$ cat src/rtl/stopwatch_ctrl.sv
// Run/pause/lap/clear controller for a six-digit mm:ss.cc stopwatch.
// A prescaled tick advances a BCD time count while running. The time (or the
// frozen lap value) drives six registered, active-low 7-segment outputs.
// Ports:
//   clk, rst           : clock, synchronous active-high reset
//   start_stop         : one-cycle pulse, toggles run/pause
//   lap_clr            : one-cycle pulse, lap while running, clear while stopped
//   numb_0..numb_5     : segments g..a for cc units .. mm tens (active-low)
//   running            : RUN or LAP
//   lap_active         : LAP (display frozen)
//   ovf                : saturated at 59:59.99
module stopwatch_ctrl #(
  parameter int unsigned TICK_DIV = 500000
) (
  input  logic       clk,
  input  logic       rst,
  input  logic       start_stop,
  input  logic       lap_clr,
  output logic [6:0] numb_0,
  output logic [6:0] numb_1,
  output logic [6:0] numb_2,
  output logic [6:0] numb_3,
  output logic [6:0] numb_4,
  output logic [6:0] numb_5,
  output logic       running,
  output logic       lap_active,
  output logic       ovf
);

  localparam int unsigned PW        = $clog2(TICK_DIV);
  localparam logic [PW-1:0] PRESC_MAX = PW'(TICK_DIV - 1);
  localparam logic [23:0] CNT_MAX   = 24'h595999;
  localparam logic [6:0]  SEG_ZERO  = 7'b1000000;

  localparam logic [2:0] S_IDLE  = 3'd0;
  localparam logic [2:0] S_RUN   = 3'd1;
  localparam logic [2:0] S_LAP   = 3'd2;
  localparam logic [2:0] S_PAUSE = 3'd3;
  localparam logic [2:0] S_OVF   = 3'd4;

  logic [2:0]      state_q, state_d;
  logic [23:0]     cnt_q, cnt_d;      // {mm10, mm1, ss10, ss1, cc10, cc1}
  logic [23:0]     latch_q, latch_d;
  logic [PW-1:0]   presc_q, presc_d;
  logic [5:0][6:0] seg_q, seg_d;
  logic            running_q, running_d;
  logic            lap_q, lap_d;
  logic            ovf_q, ovf_d;

  logic            counting;
  logic            tick;
  logic            at_max;
  logic [23:0]     disp;

  // Increment packed BCD time with cc->ss->mm ripple carry.
  function automatic logic [23:0] bcd_inc(input logic [23:0] c);
    logic [23:0] r;
    r = c;
    if (c[3:0] != 4'd9) r[3:0] = c[3:0] + 4'd1;
    else begin
      r[3:0] = 4'd0;
      if (c[7:4] != 4'd9) r[7:4] = c[7:4] + 4'd1;
      else begin
        r[7:4] = 4'd0;
        if (c[11:8] != 4'd9) r[11:8] = c[11:8] + 4'd1;
        else begin
          r[11:8] = 4'd0;
          if (c[15:12] != 4'd5) r[15:12] = c[15:12] + 4'd1;
          else begin
            r[15:12] = 4'd0;
            if (c[19:16] != 4'd9) r[19:16] = c[19:16] + 4'd1;
            else begin
              r[19:16] = 4'd0;
              if (c[23:20] != 4'd5) r[23:20] = c[23:20] + 4'd1;
              else                  r[23:20] = 4'd0;
            end
          end
        end
      end
    end
    return r;
  endfunction

  // Active-low segment decode, bit[6:0] = g..a; non-BCD values blank.
  function automatic logic [6:0] seg7(input logic [3:0] d);
    logic [6:0] s;
    case (d)
      4'd0:    s = 7'b1000000;
      4'd1:    s = 7'b1111001;
      4'd2:    s = 7'b0100100;
      4'd3:    s = 7'b0110000;
      4'd4:    s = 7'b0011001;
      4'd5:    s = 7'b0010010;
      4'd6:    s = 7'b0000010;
      4'd7:    s = 7'b1111000;
      4'd8:    s = 7'b0000000;
      4'd9:    s = 7'b0010000;
      default: s = 7'b1111111;
    endcase
    return s;
  endfunction

  // Next-state: tick/increment first, then the button-driven transition.
  always_comb begin
    state_d  = state_q;
    cnt_d    = cnt_q;
    latch_d  = latch_q;
    presc_d  = presc_q;
    counting = (state_q == S_RUN) || (state_q == S_LAP);
    tick     = counting && (presc_q == PRESC_MAX);
    at_max   = (cnt_q == CNT_MAX);

    if (counting) presc_d = tick ? '0 : PW'(presc_q + 1'b1);
    if (tick && !at_max) cnt_d = bcd_inc(cnt_q);

    case (state_q)
      S_IDLE: begin
        if (start_stop) state_d = S_RUN;
      end
      S_RUN, S_LAP: begin
        // Saturating tick wins over any coincident button.
        if (tick && at_max) state_d = S_OVF;
        else if (start_stop) state_d = S_PAUSE;
        else if (lap_clr) begin
          state_d = S_LAP;
          latch_d = cnt_q;  // pre-increment value
        end
      end
      S_PAUSE: begin
        if (start_stop) state_d = S_RUN;
        else if (lap_clr) begin
          state_d = S_IDLE;
          cnt_d   = '0;
          presc_d = '0;
        end
      end
      S_OVF: begin
        if (lap_clr) begin
          state_d = S_IDLE;
          cnt_d   = '0;
          presc_d = '0;
        end
      end
      default: begin
        state_d = S_IDLE;
        cnt_d   = '0;
        presc_d = '0;
      end
    endcase

    disp = (state_q == S_LAP) ? latch_q : cnt_q;
    for (int i = 0; i < 6; i++) seg_d[i] = seg7(disp[4*i +: 4]);

    running_d = (state_d == S_RUN) || (state_d == S_LAP);
    lap_d     = (state_d == S_LAP);
    ovf_d     = (state_d == S_OVF);
  end

  // State, counters and registered outputs.
  always_ff @(posedge clk) begin
    if (rst) begin
      state_q   <= S_IDLE;
      cnt_q     <= '0;
      latch_q   <= '0;
      presc_q   <= '0;
      seg_q     <= {6{SEG_ZERO}};
      running_q <= 1'b0;
      lap_q     <= 1'b0;
      ovf_q     <= 1'b0;
    end else begin
      state_q   <= state_d;
      cnt_q     <= cnt_d;
      latch_q   <= latch_d;
      presc_q   <= presc_d;
      seg_q     <= seg_d;
      running_q <= running_d;
      lap_q     <= lap_d;
      ovf_q     <= ovf_d;
    end
  end

  assign numb_0     = seg_q[0];
  assign numb_1     = seg_q[1];
  assign numb_2     = seg_q[2];
  assign numb_3     = seg_q[3];
  assign numb_4     = seg_q[4];
  assign numb_5     = seg_q[5];
  assign running    = running_q;
  assign lap_active = lap_q;
  assign ovf        = ovf_q;

endmodule
$ cat config.mk
export PLATFORM = ihp-sg13g2
export DESIGN_NAME = stopwatch_ctrl
export DESIGN_NICKNAME = d
export VERILOG_FILES = /design/src/rtl/stopwatch_ctrl.sv
export SDC_FILE = /design/constraint.sdc
export NUM_CORES = 1
export LEC_CHECK = 0
export BUFFER_PORTS_ARGS = -buffer_cell sg13g2_buf_4
export CAP_MARGIN = 5
export CORE_UTILIZATION = 45
export DETAILED_ROUTE_END_ITERATION = 6
export GPL_TIMING_DRIVEN = 1
export SYNTH_ARGS = -nofsm -noshare
export SYNTH_HDL_FRONTEND = slang
export SYNTH_SLANG_ARGS = --single-unit
$ cat constraint.sdc
create_clock -name clk -period 2.5 [get_ports clk]
set_input_delay 0.125 -clock clk [delete_from_list [all_inputs] [get_ports clk]]
set_output_delay 0.125 -clock clk [all_outputs]
set_load 0.05 [all_outputs]
=== Yosys cells after proc, flatten, opt, wreduce, memory -nomap -nowiden ===
Memories as Yosys holds them, arrays and structs flattened. A register that Yosys moved wholly into a read port is not among the register bits.
Index checks and enable logic that the tools add are counted.

* Flip-flop bits (word level): 73
* Memories: 6
* Memory bits (read-only): 672

* Reduce and logical (&&, ||, !) cells: 10
* Bitwise gates (word level): 2
* Equal/unequal tests: 15
* Add/subtract/negate cells: 7
* Multiplexer cells: 28

{| class="wikitable"
|+ Memory list
! memory !! words !! width !! read ports !! clocked after Yosys merged registers in !! write ports !! line !! RTL
|-
| (no name shown) || 16 || 7 || 1 || 1 || 0 || 87 || <nowiki>case (d)</nowiki>
|-
| (no name shown) || 16 || 7 || 1 || 1 || 0 || 87 ||
|-
| (no name shown) || 16 || 7 || 1 || 1 || 0 || 87 ||
|-
| (no name shown) || 16 || 7 || 1 || 1 || 0 || 87 ||
|-
| (no name shown) || 16 || 7 || 1 || 1 || 0 || 87 ||
|-
| (no name shown) || 16 || 7 || 1 || 1 || 0 || 87 ||
|}

{| class="wikitable"
|+ Operator list
! operator !! count
|-
| $mux 24 || 4
|-
| $mux 19 || 4
|-
| $pmux 24 s3 || 1
|-
| $pmux 19 s3 || 1
|-
| $mux 4 || 7
|-
| $add 4x1->4 const B || 6
|-
| $eq 24x23->1 const B || 1
|-
| $mux 20 || 1
|-
| $add 19x1->19 const B || 1
|-
| $eq 19x19->1 const B || 1
|-
| $mux 3 || 6
|-
| $mux 16 || 1
|-
| $ne 4x4->1 const B || 4
|-
| $mux 12 || 1
|-
| $pmux 3 s4 || 1
|-
| $eq 3x2->1 const B || 3
|-
| $mux 8 || 1
|-
| $ne 4x3->1 const B || 2
|-
| $eq 3x1->1 const B || 2
|-
| $eq 3x3->1 const B || 2
|-
| $reduce_and 4->1 || 1
|-
| $logic_and 1x1->1 || 3
|-
| $logic_not 3->1 || 1
|-
| $reduce_or 3->1 || 1
|-
| other kinds (4) || 6
|}

=== Longest topological paths before layout ===
Gate-level depths: netlist (run 1).

* Word-level depth: 11
* Mapped depth: 10

=== Worst setup path before layout (run 1) ===
OpenSTA, ideal clock, no wires.

* Path kind: register to register
* From: reg state_q[0]
* To: reg cnt_q[23]
* Data required time: 2375 ps
* Cell stages (with the launch flop): 9
* Buffers on the path: 2
* Clock period less this slack: 1536 ps
* Arrival: 1411 ps
* Path slack: 964 ps
* Cells stage by stage: dfrbpq_1 buf_16 xnor2_1 nor4_2 and3_1 buf_8 nand4_1 or3_1 a21oi_2

* Longest elaborated chain between the ends: 8
* Elaborated cells between the ends (all ways): 13
* Classes of those cells: eq/ne (4); mux (4); reduce/logical (5)

{| class="wikitable"
|+ Ends and longest elaborated chain
! element !! line !! RTL
|-
| from (decl) || 41 || <nowiki>logic [2:0] state_q, state_d;</nowiki>
|-
| from (signal assigned) || 171 || <nowiki>state_q <= state_d;</nowiki>
|-
| $eq 3x1->1 / $eq 3x2->1 (equally long branches) || 109, 116 ||
|-
| $logic_or 1x1->1 || 109 || <nowiki>counting = (state_q == S_RUN) || (state_q == S_LAP);</nowiki>
|-
| $logic_and 1x1->1 || 110 || <nowiki>tick = counting && (presc_q == PRESC_MAX);</nowiki>
|-
| $logic_and 1x1->1 || 114 || <nowiki>if (tick && !at_max) cnt_d = bcd_inc(cnt_q);</nowiki>
|-
| $mux 24 || 114 ||
|-
| $mux 24 || 131, 138 ||
|-
| $mux 24 || 130 || <nowiki>if (start_stop) state_d = S_RUN;</nowiki>
|-
| $pmux 24 s3 (*) || 116 || <nowiki>case (state_q)</nowiki>
|-
| to (signal assigned) || 172 || <nowiki>cnt_q <= cnt_d;</nowiki>
|-
| to (decl) || 42 || <nowiki>logic [23:0] cnt_q, cnt_d;</nowiki>
|}

Every way passes the cells marked *; elsewhere a longest branch is shown, timed or not.
A chain may end at the register's enable or synchronous reset.

=== Worst setup path in the final report (run 1) ===
* From: reg state_q[1]
* To: reg latch_q[15]

* Longest elaborated chain between the ends: 6
* Elaborated cells between the ends (all ways): 8
* Classes of those cells: eq/ne (2); bitwise (1); reduce/logical (5)

{| class="wikitable"
|+ Ends and longest elaborated chain
! element !! line !! RTL
|-
| $eq 3x1->1 / $eq 3x2->1 (equally long branches) || 109, 116 ||
|-
| $logic_or 1x1->1 || 109 ||
|-
| $logic_and 1x1->1 || 110 ||
|-
| $logic_and 1x1->1 || 122 || <nowiki>if (tick && at_max) state_d = S_OVF;</nowiki>
|-
| $not 1->1 (no source line) || -- ||
|-
| $reduce_and 4->1 (no source line) (*) || -- ||
|-
| to (signal assigned) || 173 || <nowiki>latch_q <= latch_d;</nowiki>
|-
| to (decl) || 43 || <nowiki>logic [23:0] latch_q, latch_d;</nowiki>
|}

Marked as above.

==> impl_metrics.py, run 1 <==
metrics = {
    "floorplanning": {
        "initial_core_util_pct": 46.3,
        "tapCellCount": 0,
        "dieArea_um2": 37600,
        "row_count": 41,
        "core_um2": 24500,
        "fp.dieH_um": 194,
        "io_pins": 49,
        "die_width_um": 194,
    },
    "placement": {
        "placed_area_um2": 12600,
        "place_congestion": 0.450,
        "port-buffer-count": 48,
        "dp_hpwl_um": 15000,
    },
    "detailed_routing": {
        "routedWlPerCell_um": 21.5,
        "vias": 5334,
        "dr.pass1.iters": 4,
        "wl_metal4_um": 636,
        "drt_wl_total_um": 19900,
        "ant_nets": 0,
        "routed-wl-metal3_um": 8480,
        "wl_metal2_um": 10800,
        "drt-initial-drc-count": 296,
        "drc": 0,
        "post_drt_via_cell_ratio": 5.75,
    },
    "clock_tree": {
        "cts_tree": "done",
        "cts-htree-levels": 5,
        "cts_buffers": 49,
        "clkTransAtPathRegs_ps": 20,
        "insertion_delay_ps": 370,
        "clockBufferDepth": 3,
        "clock_sinks": 114,
        "root_buffer": "buf_8",
    },
    "worst_setup_path": {
        "rr_worst_depth": 9,
        "rrSetupSlack_ps": 580,
        "critPathCaptureType": "flop",
        "reg2reg_to": "latch_q[15]",
        "crit_arrival_ps": 2140,
        "crit_path_max_fanout": 8,
        "worstPathRequired_ps": 2730,
        "start_kind": "flop",
        "critPathKind": "reg -> reg",
        "worstReg2RegStart": "state_q[1]",
    },
    "yosys": {
        "synth.distinct_cells": 33,
        "synthCells": 722,
        "ys_seq_area_share_pct": 49.1,
        "syn_area_um2": 11400,
        "yosys_register_bits": 114,
        "ys.warnings.count": 1,
        "syn_avg_cell_area_um2": 15.8,
    },
    "timing": {
        "worst_pin_slew_ps": 371,
        "hold_viol": 0,
        "tns_ps": 0,
        "timing.final.crit_share_pct": 76.6,
        "grt_setup_unrepaired": "false",
        "fin_worst_skew_ps": 11.2,
        "drv_fanout": 1,
        "slew_headroom_pct": 85.2,
        "setup_viol_count_final": 0,
        "report.final.slew_viol_count": 0,
        "whs_ps": 18.3,
        "fmaxAchievable_mhz": 522,
        "post-route-min-period_ps": 1920,
    },
    "hold_path": {
        "hold_class": "in -> reg",
        "hold_end": "lap_active",
        "hold_depth": 3,
        "min_from": "lap_clr",
    },
    "layout": {
        "syn_to_final_growth_pct": 25.0,
        "antennaDiodeCount": 0,
        "drive_gt1_share_pct": 11.3,
        "final_nets": 920,
        "design_area_um2": 14200,
        "fillers": 1292,
    },
    "global_route": {
        "antenna_found_initial": 0,
        "grt_overflow_total": 0,
        "grt_max_degree": 17,
        "first_global_vias": 5413,
        "grt_use_total_pct": 7.40,
        "grt_pass1_wl_um": 32600,
    },
    "power_and_ir_drop": {
        "powerDensity_nw_per_um2": 367,
        "leakagePower_nw": 735,
        "vdd.ir_drop.worst_v": 0.00568,
        "power.total_w": 0.00522,
    },
    "run": {
        "max-cap-violations": 0,
    },
    "outcome": {
        "violations": "max-fanout violations",
        "status": "finished, violations left",
    },
}
[registers in the layout, indices dropped and copies added, names as in the netlist]
register,flops
cnt_q,24
latch_q,24
presc_q,19
numb_0,7
numb_1,7
numb_2,7
numb_3,7
numb_4,7
numb_5,7
state_q,3
lap_active,1
running,1
[kinds of logic (layout without fill, tap and decap cells)]
group / Yosys count / in the layout / synth area share [%]
compound gates: 148 / 148 / 12.5
xor+xnor: 37 / 37 / 4.72
buf+inv: 77 / 170 / 5.80
flops: 114 / 114 / 49.1
mux: 13 / 13 / 2.07
other cells: 1 / 114 / 0.0638
simple gates: 332 / 332 / 25.8
[area by class of cell]
class                   count  area (µm²)  area share, %
multi-input cells         530        5130           36.0
clock buffers              49        1500           10.6
flip-flops and latches    114        5580           39.3
inverters                  19         103          0.727
clock inverters            14        76.2          0.536
repair buffers             88        1010           7.07
tie cells                 114         827           5.82
[worst max path at each step]
stage | start | end | slack [ps] | cells past startpoint
2_1_floorplan | state_q[0] | cnt_q[23] | 960 | 8
4_1_cts | state_q[1] | latch_q[15] | 600 | 9
3_3_place_gp | state_q[1] | latch_q[19] | 710 | 9
6_report | state_q[1] | latch_q[15] | 580 | 9
5_1_grt | state_q[1] | latch_q[15] | 410 | 9
3_5_place_dp | state_q[1] | latch_q[15] | 640 | 9
[synth_stat cells]
cell type	instances	share of area (%)
a21o_1	10	1.1
a21oi_1	88	7.0
a21oi_2	3	0.38
a221oi_1	2	0.26
a22oi_1	6	0.57
and2_1	14	1.1
and3_1	19	2.1
and4_1	6	0.77
buf_1	46	2.9
buf_16	1	0.40
buf_2	5	0.40
buf_4	1	0.13
buf_8	5	1.0
dfrbpq_1	114	49
inv_1	19	0.91
mux2_1	13	2.1
nand2_1	95	6.1
nand2b_1	14	1.1
nand3_1	24	1.9
nand3b_1	6	0.67
nand4_1	15	1.4
nor2_1	82	5.2
nor2b_1	15	1.2
nor3_1	15	1.2
nor3_2	1	0.14
nor4_1	6	0.57
nor4_2	4	0.77
o21ai_1	39	3.1
or2_1	9	0.72
or3_1	7	0.78
tiehi	1	0.064
xnor2_1	19	2.4
xor2_1	18	2.3
[cells in the final DEF, fill, tap and decap left out, types with 15 or more instances in the layout]
| cell type | synthesis | layout |
|---|---|---|
| nor3_1 | 15 | 15 |
| xor2_1 | 18 | 18 |
| nand3_1 | 24 | 24 |
| buf_8 | 5 | 33 |
| nor2b_1 | 15 | 15 |
| buf_1 | 46 | 38 |
| nand4_1 | 15 | 15 |
| xnor2_1 | 19 | 19 |
| buf_16 | 1 | 16 |
| nor2_1 | 82 | 82 |
| tiehi | 1 | 114 |
| buf_4 | 1 | 48 |
| inv_1 | 19 | 33 |
| and3_1 | 19 | 19 |
| dfrbpq_1 | 114 | 114 |
| a21oi_1 | 88 | 88 |
| o21ai_1 | 39 | 39 |
| nand2_1 | 95 | 95 |
[metrics by stage]
| stage | setup WS (ps) | std cells | util (%) |
|---|---|---|---|
| after detailed placement | 641 | 863 | 51.4 |
| final | 584 | 928 | 58.0 |
| after global routing | 411 | 928 | 58.0 |
| after global placement | 714 | 863 | 51.4 |
| after CTS | 602 | 928 | 58.0 |
| after floorplan | 964 | 835 | - |
[where the power goes]
group,internal (W),switching [W]
registers,0.00247,0.00000378
logic,0.0000280,0.0000755
clock network,0.00191,0.000732
total,0.00441,0.000811
[timing repair]
action | 4_1_cts | 5_1_grt
setup buffers | 0 | 0
endpoints found under the hold margin | 5 | 0
resized for setup | 0 | 0
hold buffers | 2 | 0
[worst max-delay path: stages, from the launching register on]
cell	delay (ps)
dfrbpq_1	190
buf_1	160
xnor2_1	190
nor4_2	200
and3_1	270
a21o_1	210
buf_1	160
buf_1	200
nand2_1	110
a21oi_1	100
[routing by layer]
layer	GRT usage, %	vias to the layer above	share of wire (%)
Metal5	0	-	0
Metal4	0.142	0	3.2
Metal3	11.3	115	43
Metal2	19.0	2396	54
Metal1	-	2823	-
No activity file was read; power rests on OpenSTA's default activity.
==> run 2, diff against run 1 <==
==> constraint.sdc (replaced) <==
create_clock -name clk -period 1.98 [get_ports clk]
set_input_delay 0.099 -clock clk [delete_from_list [all_inputs] [get_ports clk]]
set_output_delay 0.099 -clock clk [all_outputs]
set_load 0.05 [all_outputs]
==> run 2 against run 1 <==
The run still ends with max-fanout violations unresolved. Clock power rose by 26%. Setup slack worse by 430 ps. Total power up 26%. Die area unchanged.
==> impl_metrics.py, run 2 (same netlist as run 1, synthesis figures left out) <==
metrics = {
    "run": {
        "max-cap-violations": 0,
    },
    "timing": {
        "worst_slack_ps": 153,
        "report.final.slew_viol_count": 0,
        "fin_worst_skew_ps": 4.17,
        "hold_viol": 0,
        "grt_setup_unrepaired": "false",
        "setup_viol_count_final": 0,
        "timing.final.crit_share_pct": 92.3,
        "drv_fanout": 1,
        "slew_headroom_pct": 83.8,
        "fmaxAchievable_mhz": 547,
        "worst_pin_slew_ps": 406,
        "tns_ps": 0,
        "post-route-min-period_ps": 1830,
    },
    "global_route": {
        "grt_max_degree": 17,
        "grt_pass1_wl_um": 32800,
        "first_global_vias": 5391,
        "grt_overflow_total": 0,
        "antenna_found_initial": 0,
        "grt_use_total_pct": 7.40,
    },
    "detailed_routing": {
        "routed-wl-metal3_um": 8340,
        "routedWlPerCell_um": 21.1,
        "vias": 5405,
        "post_drt_via_cell_ratio": 5.74,
        "drc": 0,
        "highest_layer": "Metal4",
        "wl_metal4_um": 733,
        "dr.pass1.iters": 4,
        "wl_metal2_um": 10800,
        "drt-initial-drc-count": 256,
        "drt_wl_total_um": 19900,
        "ant_nets": 0,
    },
    "worst_setup_path": {
        "worstPathRequired_ps": 2220,
        "max_stage_delay_ps": 380,
        "critical_path_buf_inv_count": 1,
        "cpMostUsedCell": "nor2_1",
        "start_kind": "flop",
        "crit_arrival_ps": 2070,
        "critical_path.cell_chain": "xnor2_1 > nor4_2 > and4_2 > and2_1 > nor2_1 > nor2_1 > dlygate4sd3_1",
        "crit_slowest_cell": "dlygate4sd3_1",
        "crit_path_max_fanout": 8,
        "critPathKind": "reg -> reg",
        "crit_family": "simple AND/OR/NAND/NOR gates",
        "critPathCaptureType": "flop",
    },
    "floorplanning": {
        "tapCellCount": 0,
        "core_um2": 24500,
        "io_pins": 49,
        "initial_core_util_pct": 46.3,
        "row_count": 41,
        "dieArea_um2": 37600,
        "die_width_um": 194,
        "fp.dieH_um": 194,
    },
    "clock_tree": {
        "clockBufferDepth": 3,
        "insertion_delay_ps": 370,
        "clkTransAtPathRegs_ps": 20,
        "cts_setup_buffers": 0,
        "cts_buffers": 49,
        "root_buffer": "buf_8",
        "cts-htree-levels": 5,
        "cts_tree": "done",
        "clock_sinks": 114,
    },
    "layout": {
        "final_nets": 933,
        "layout_common_cells": "114 x dfrbpq_1, 114 x tiehi, 95 x nand2_1, 88 x a21oi_1, 82 x nor2_1",
        "reg_top3": "cnt_q: 24 flops, latch_q: 24 flops, presc_q: 19 flops",
        "antennaDiodeCount": 0,
        "drive_gt1_share_pct": 11.5,
        "syn_to_final_growth_pct": 26.2,
    },
    "power_and_ir_drop": {
        "vdd.ir_drop.worst_v": 0.00603,
        "leakagePower_nw": 725,
        "powerDensity_nw_per_um2": 459,
        "power.total_w": 0.00659,
    },
    "placement": {
        "pre_cts_slack_ps": 235,
        "place_congestion": 0.436,
        "dp_hpwl_um": 14900,
        "port-buffer-count": 48,
    },
    "outcome": {
        "violations": "max-fanout violations",
        "status": "finished, violations left",
    },
    "hold_path": {
        "hold_class": "reg -> reg",
    },
}
run 2: cell count changes in the layout (fill, tap and decap cells not counted), sizes merged:
cell	previous run	this run
buf	135	145
dlygate4sd3	2	5
run 2: area by class of cell:
cell class | instances | area [µm²]
tie cells | 114 | 827
multi-input cells | 530 | 5130
clock inverters | 14 | 76.2
fillers | 1321 | 10200
inverters | 19 | 103
repair buffers | 101 | 1140
clock buffers | 49 | 1500
flip-flops and latches | 114 | 5580
run 2: final timing paths:
path / start / to / slack, ps / cells past startpoint
worst min-delay path: latch_q[22] / latch_q[22] / 300 / 2
worst max-delay path: state_q[0] / state_q[2] / 150 / 7
worst min register to register: latch_q[22] / latch_q[22] / 300 / 2
worst max register to register: state_q[0] / state_q[2] / 150 / 7
run 2: timing repair:
| item | 4_1_cts | 5_1_grt |
|---|---|---|
| endpoints found under the hold margin | 5 | 0 |
| hold buffers | 5 | 0 |
| endpoints found under the setup margin | 0 | 1 |
| gates resized for setup | 0 | 1 |
run 2: metrics by stage:
step / util [%] / hold slack, ps / cells / cell area, µm²
6_report: 58.5 / 296 / 941 / 14400
5_1_grt: 58.5 / 310 / 941 / 14400
4_1_cts: 58.5 / 299 / 941 / 14400
3_5_place_dp: 51.7 / 287 / 873 / 12700
3_3_place_gp: 51.7 / 281 / 873 / 12700
2_1_floorplan: - / 196 / 835 / 12200
run 2: power by group:
group | internal [W] | switching [W] | total [W]
logic | 0.0000397 | 0.0000968 | 0.000137
registers | 0.00312 | 0.00000579 | 0.00312
clock network | 0.00241 | 0.000920 | 0.00333
run 2: per-layer routing:
metal | global-route usage (%) | vias up
Metal1 | - | 2848
Metal2 | 19.2 | 2423
Metal3 | 11.1 | 134
Metal4 | 0.107 | 0
Metal5 | 0 | -
run 2: worst register-to-register path: stages, from the launching register on:
cell,delay (ps)
dfrbpq_1,240
xnor2_1,210
nor4_2,270
and4_2,340
and2_1,160
nor2_1,60
nor2_1,60
dlygate4sd3_1,380
==> run 3, diff against run 2 <==
==> constraint.sdc (replaced) <==
create_clock -name clk -period 1.98 [get_ports clk]
set_input_delay 0.198 -clock clk [delete_from_list [all_inputs] [get_ports clk]]
set_output_delay 0.198 -clock clk [all_outputs]
set_load 0.05 [all_outputs]
==> run 3 against run 2 <==
The flow still finishes with violations (max-fanout violations). Utilization decreased by 0.21 points. Global-route usage increased by 0.16 points. Largest cell class unchanged. Via count decreased by 0.76%. Cell area decreased by 0.35%.
==> impl_metrics.py, run 3 (same netlist as run 1, synthesis figures left out) <==
metrics = {
    "global_route": {
        "antenna_found_initial": 0,
        "first_global_vias": 5565,
        "grt_max_degree": 17,
        "grt_use_total_pct": 7.56,
        "grt_pass1_wl_um": 33500,
        "grt_overflow_total": 0,
    },
    "timing": {
        "drv_fanout": 1,
        "worst_pin_slew_ps": 406,
        "fin_worst_skew_ps": 21.1,
        "post-route-min-period_ps": 1750,
        "grt_setup_unrepaired": "false",
        "setup_viol_count_final": 0,
        "worst_slack_ps": 230,
        "hold_viol": 0,
        "fmaxAchievable_mhz": 572,
        "slew_headroom_pct": 83.8,
        "tns_ps": 0,
        "timing.final.crit_share_pct": 88.4,
        "report.final.slew_viol_count": 0,
    },
    "detailed_routing": {
        "wl_metal4_um": 958,
        "ant_nets": 0,
        "wl_metal2_um": 10500,
        "highest_layer": "Metal4",
        "drt-initial-drc-count": 269,
        "post_drt_via_cell_ratio": 5.72,
        "routedWlPerCell_um": 21.4,
        "drt_wl_total_um": 20000,
        "routed-wl-metal3_um": 8560,
        "vias": 5364,
        "dr.pass1.iters": 4,
        "drc": 0,
    },
    "worst_setup_path": {
        "critPathCaptureType": "flop",
        "worstReg2RegStart": "state_q[0]",
        "rrSetupSlack_ps": 230,
        "critical_path.cell_chain": "xnor2_1 > nor4_2 > and3_1 > a21o_1 > buf_1 > nand2_1 > a21oi_1",
        "crit_path_max_fanout": 8,
        "worstPathRequired_ps": 2230,
        "crit_slowest_cell": "and3_1",
        "critPathKind": "reg -> reg",
        "max_stage_delay_ps": 310,
        "reg2reg_to": "latch_q[7]",
        "rr_worst_depth": 7,
        "crit_arrival_ps": 2000,
        "start_kind": "flop",
    },
    "run": {
        "max-cap-violations": 0,
    },
    "clock_tree": {
        "insertion_delay_ps": 380,
        "cts_hold_buf": 2,
        "cts_buffers": 49,
        "clockBufferDepth": 3,
        "cts_tree": "done",
        "clkTransAtPathRegs_ps": 20,
        "ctsResizeCount": 0,
        "clock_sinks": 114,
        "root_buffer": "buf_8",
        "cts-htree-levels": 5,
        "cts_setup_buffers": 0,
    },
    "floorplanning": {
        "tapCellCount": 0,
        "row_count": 41,
        "dieArea_um2": 37600,
        "initial_core_util_pct": 46.3,
        "die_width_um": 194,
        "io_pins": 49,
        "core_um2": 24500,
        "fp.dieH_um": 194,
    },
    "layout": {
        "final_nets": 930,
        "fillers": 1307,
        "reg_top3": "cnt_q: 24 flops, latch_q: 24 flops, presc_q: 19 flops",
        "seq_area_um2": 5580,
        "antennaDiodeCount": 0,
        "drive_gt1_share_pct": 11.4,
        "syn_to_final_growth_pct": 25.8,
        "layout_common_cells": "114 x dfrbpq_1, 114 x tiehi, 95 x nand2_1, 88 x a21oi_1, 82 x nor2_1",
        "multi_input_area_um2": 5130,
    },
    "placement": {
        "dp_hpwl_um": 15000,
        "port-buffer-count": 48,
        "pre_cts_slack_ps": 232,
        "place_congestion": 0.443,
    },
    "hold_path": {
        "hold_class": "in -> reg",
        "min_from": "lap_clr",
        "hold_depth": 3,
        "hold_end": "lap_active",
    },
    "outcome": {
        "status": "finished, violations left",
        "violations": "max-fanout violations",
    },
    "power_and_ir_drop": {
        "leakagePower_nw": 729,
        "vdd.ir_drop.worst_v": 0.00813,
        "powerDensity_nw_per_um2": 461,
    },
}
==> run 3: cell count changes in the layout (fill, tap and decap cells not counted) <==
cell,before,now
and4_2,1,0
dlygate4sd3_1,5,2
and4_1,5,6
==> run 3: layout make-up <==
cell class | count | share of cell area, %
Timing Repair Buffer | 98 | 7.60
Inverter | 19 | 0.723
Tie cell | 114 | 5.78
Clock inverter | 14 | 0.533
Clock buffer | 49 | 10.5
Multi-Input combinational cell | 530 | 35.8
Sequential cell | 114 | 39.0
==> run 3: worst max path at each step <==
stage | start | end | slack, ps | depth (start not counted)
after floorplan | state_q[0] | cnt_q[23] | 440 | 8
final | state_q[0] | latch_q[7] | 230 | 7
after CTS | state_q[0] | latch_q[7] | 220 | 7
after detailed placement | state_q[0] | latch_q[7] | 230 | 7
after global placement | state_q[0] | latch_q[19] | 270 | 7
after global routing | state_q[2] | numb_0[6] | 40 | 8
==> run 3: per-layer routing <==
layer / vias to the layer above / global-route usage [%]
Metal4: 0 / 0.154
Metal3: 129 / 11.4
Metal2: 2403 / 19.5
Metal1: 2832 / -
Metal5: - / 0
==> run 3: report_power, final <==
part,switching (W),internal (W),total (W)
clock network,0.000933,0.00241,0.00335
logic,0.0000959,0.0000372,0.000133
registers,0.00000590,0.00312,0.00312
==> run 3: per-stage QoR <==
stage	total power, W	cell area (µm²)	hold slack, ps	utilization (%)	instances
3_3_place_gp	0.00327	12700	287	51.7	873
3_5_place_dp	0.00328	12700	294	51.7	873
2_1_floorplan	0.00325	12200	277	-	835
6_report	0.00660	14300	78.3	58.3	938
5_1_grt	0.00680	14300	58.9	58.3	938
4_1_cts	0.00664	14300	54.7	58.3	938
==> run 3: critical path: cells and delay by family, from the launching register on <==
| kind | cells | cell delay, ps |
|---|---|---|
| flops | 1 | 240 |
| xor+xnor | 1 | 210 |
| simple gates | 3 | 640 |
| buf+inv | 1 | 200 |
| compound gates | 2 | 350 |
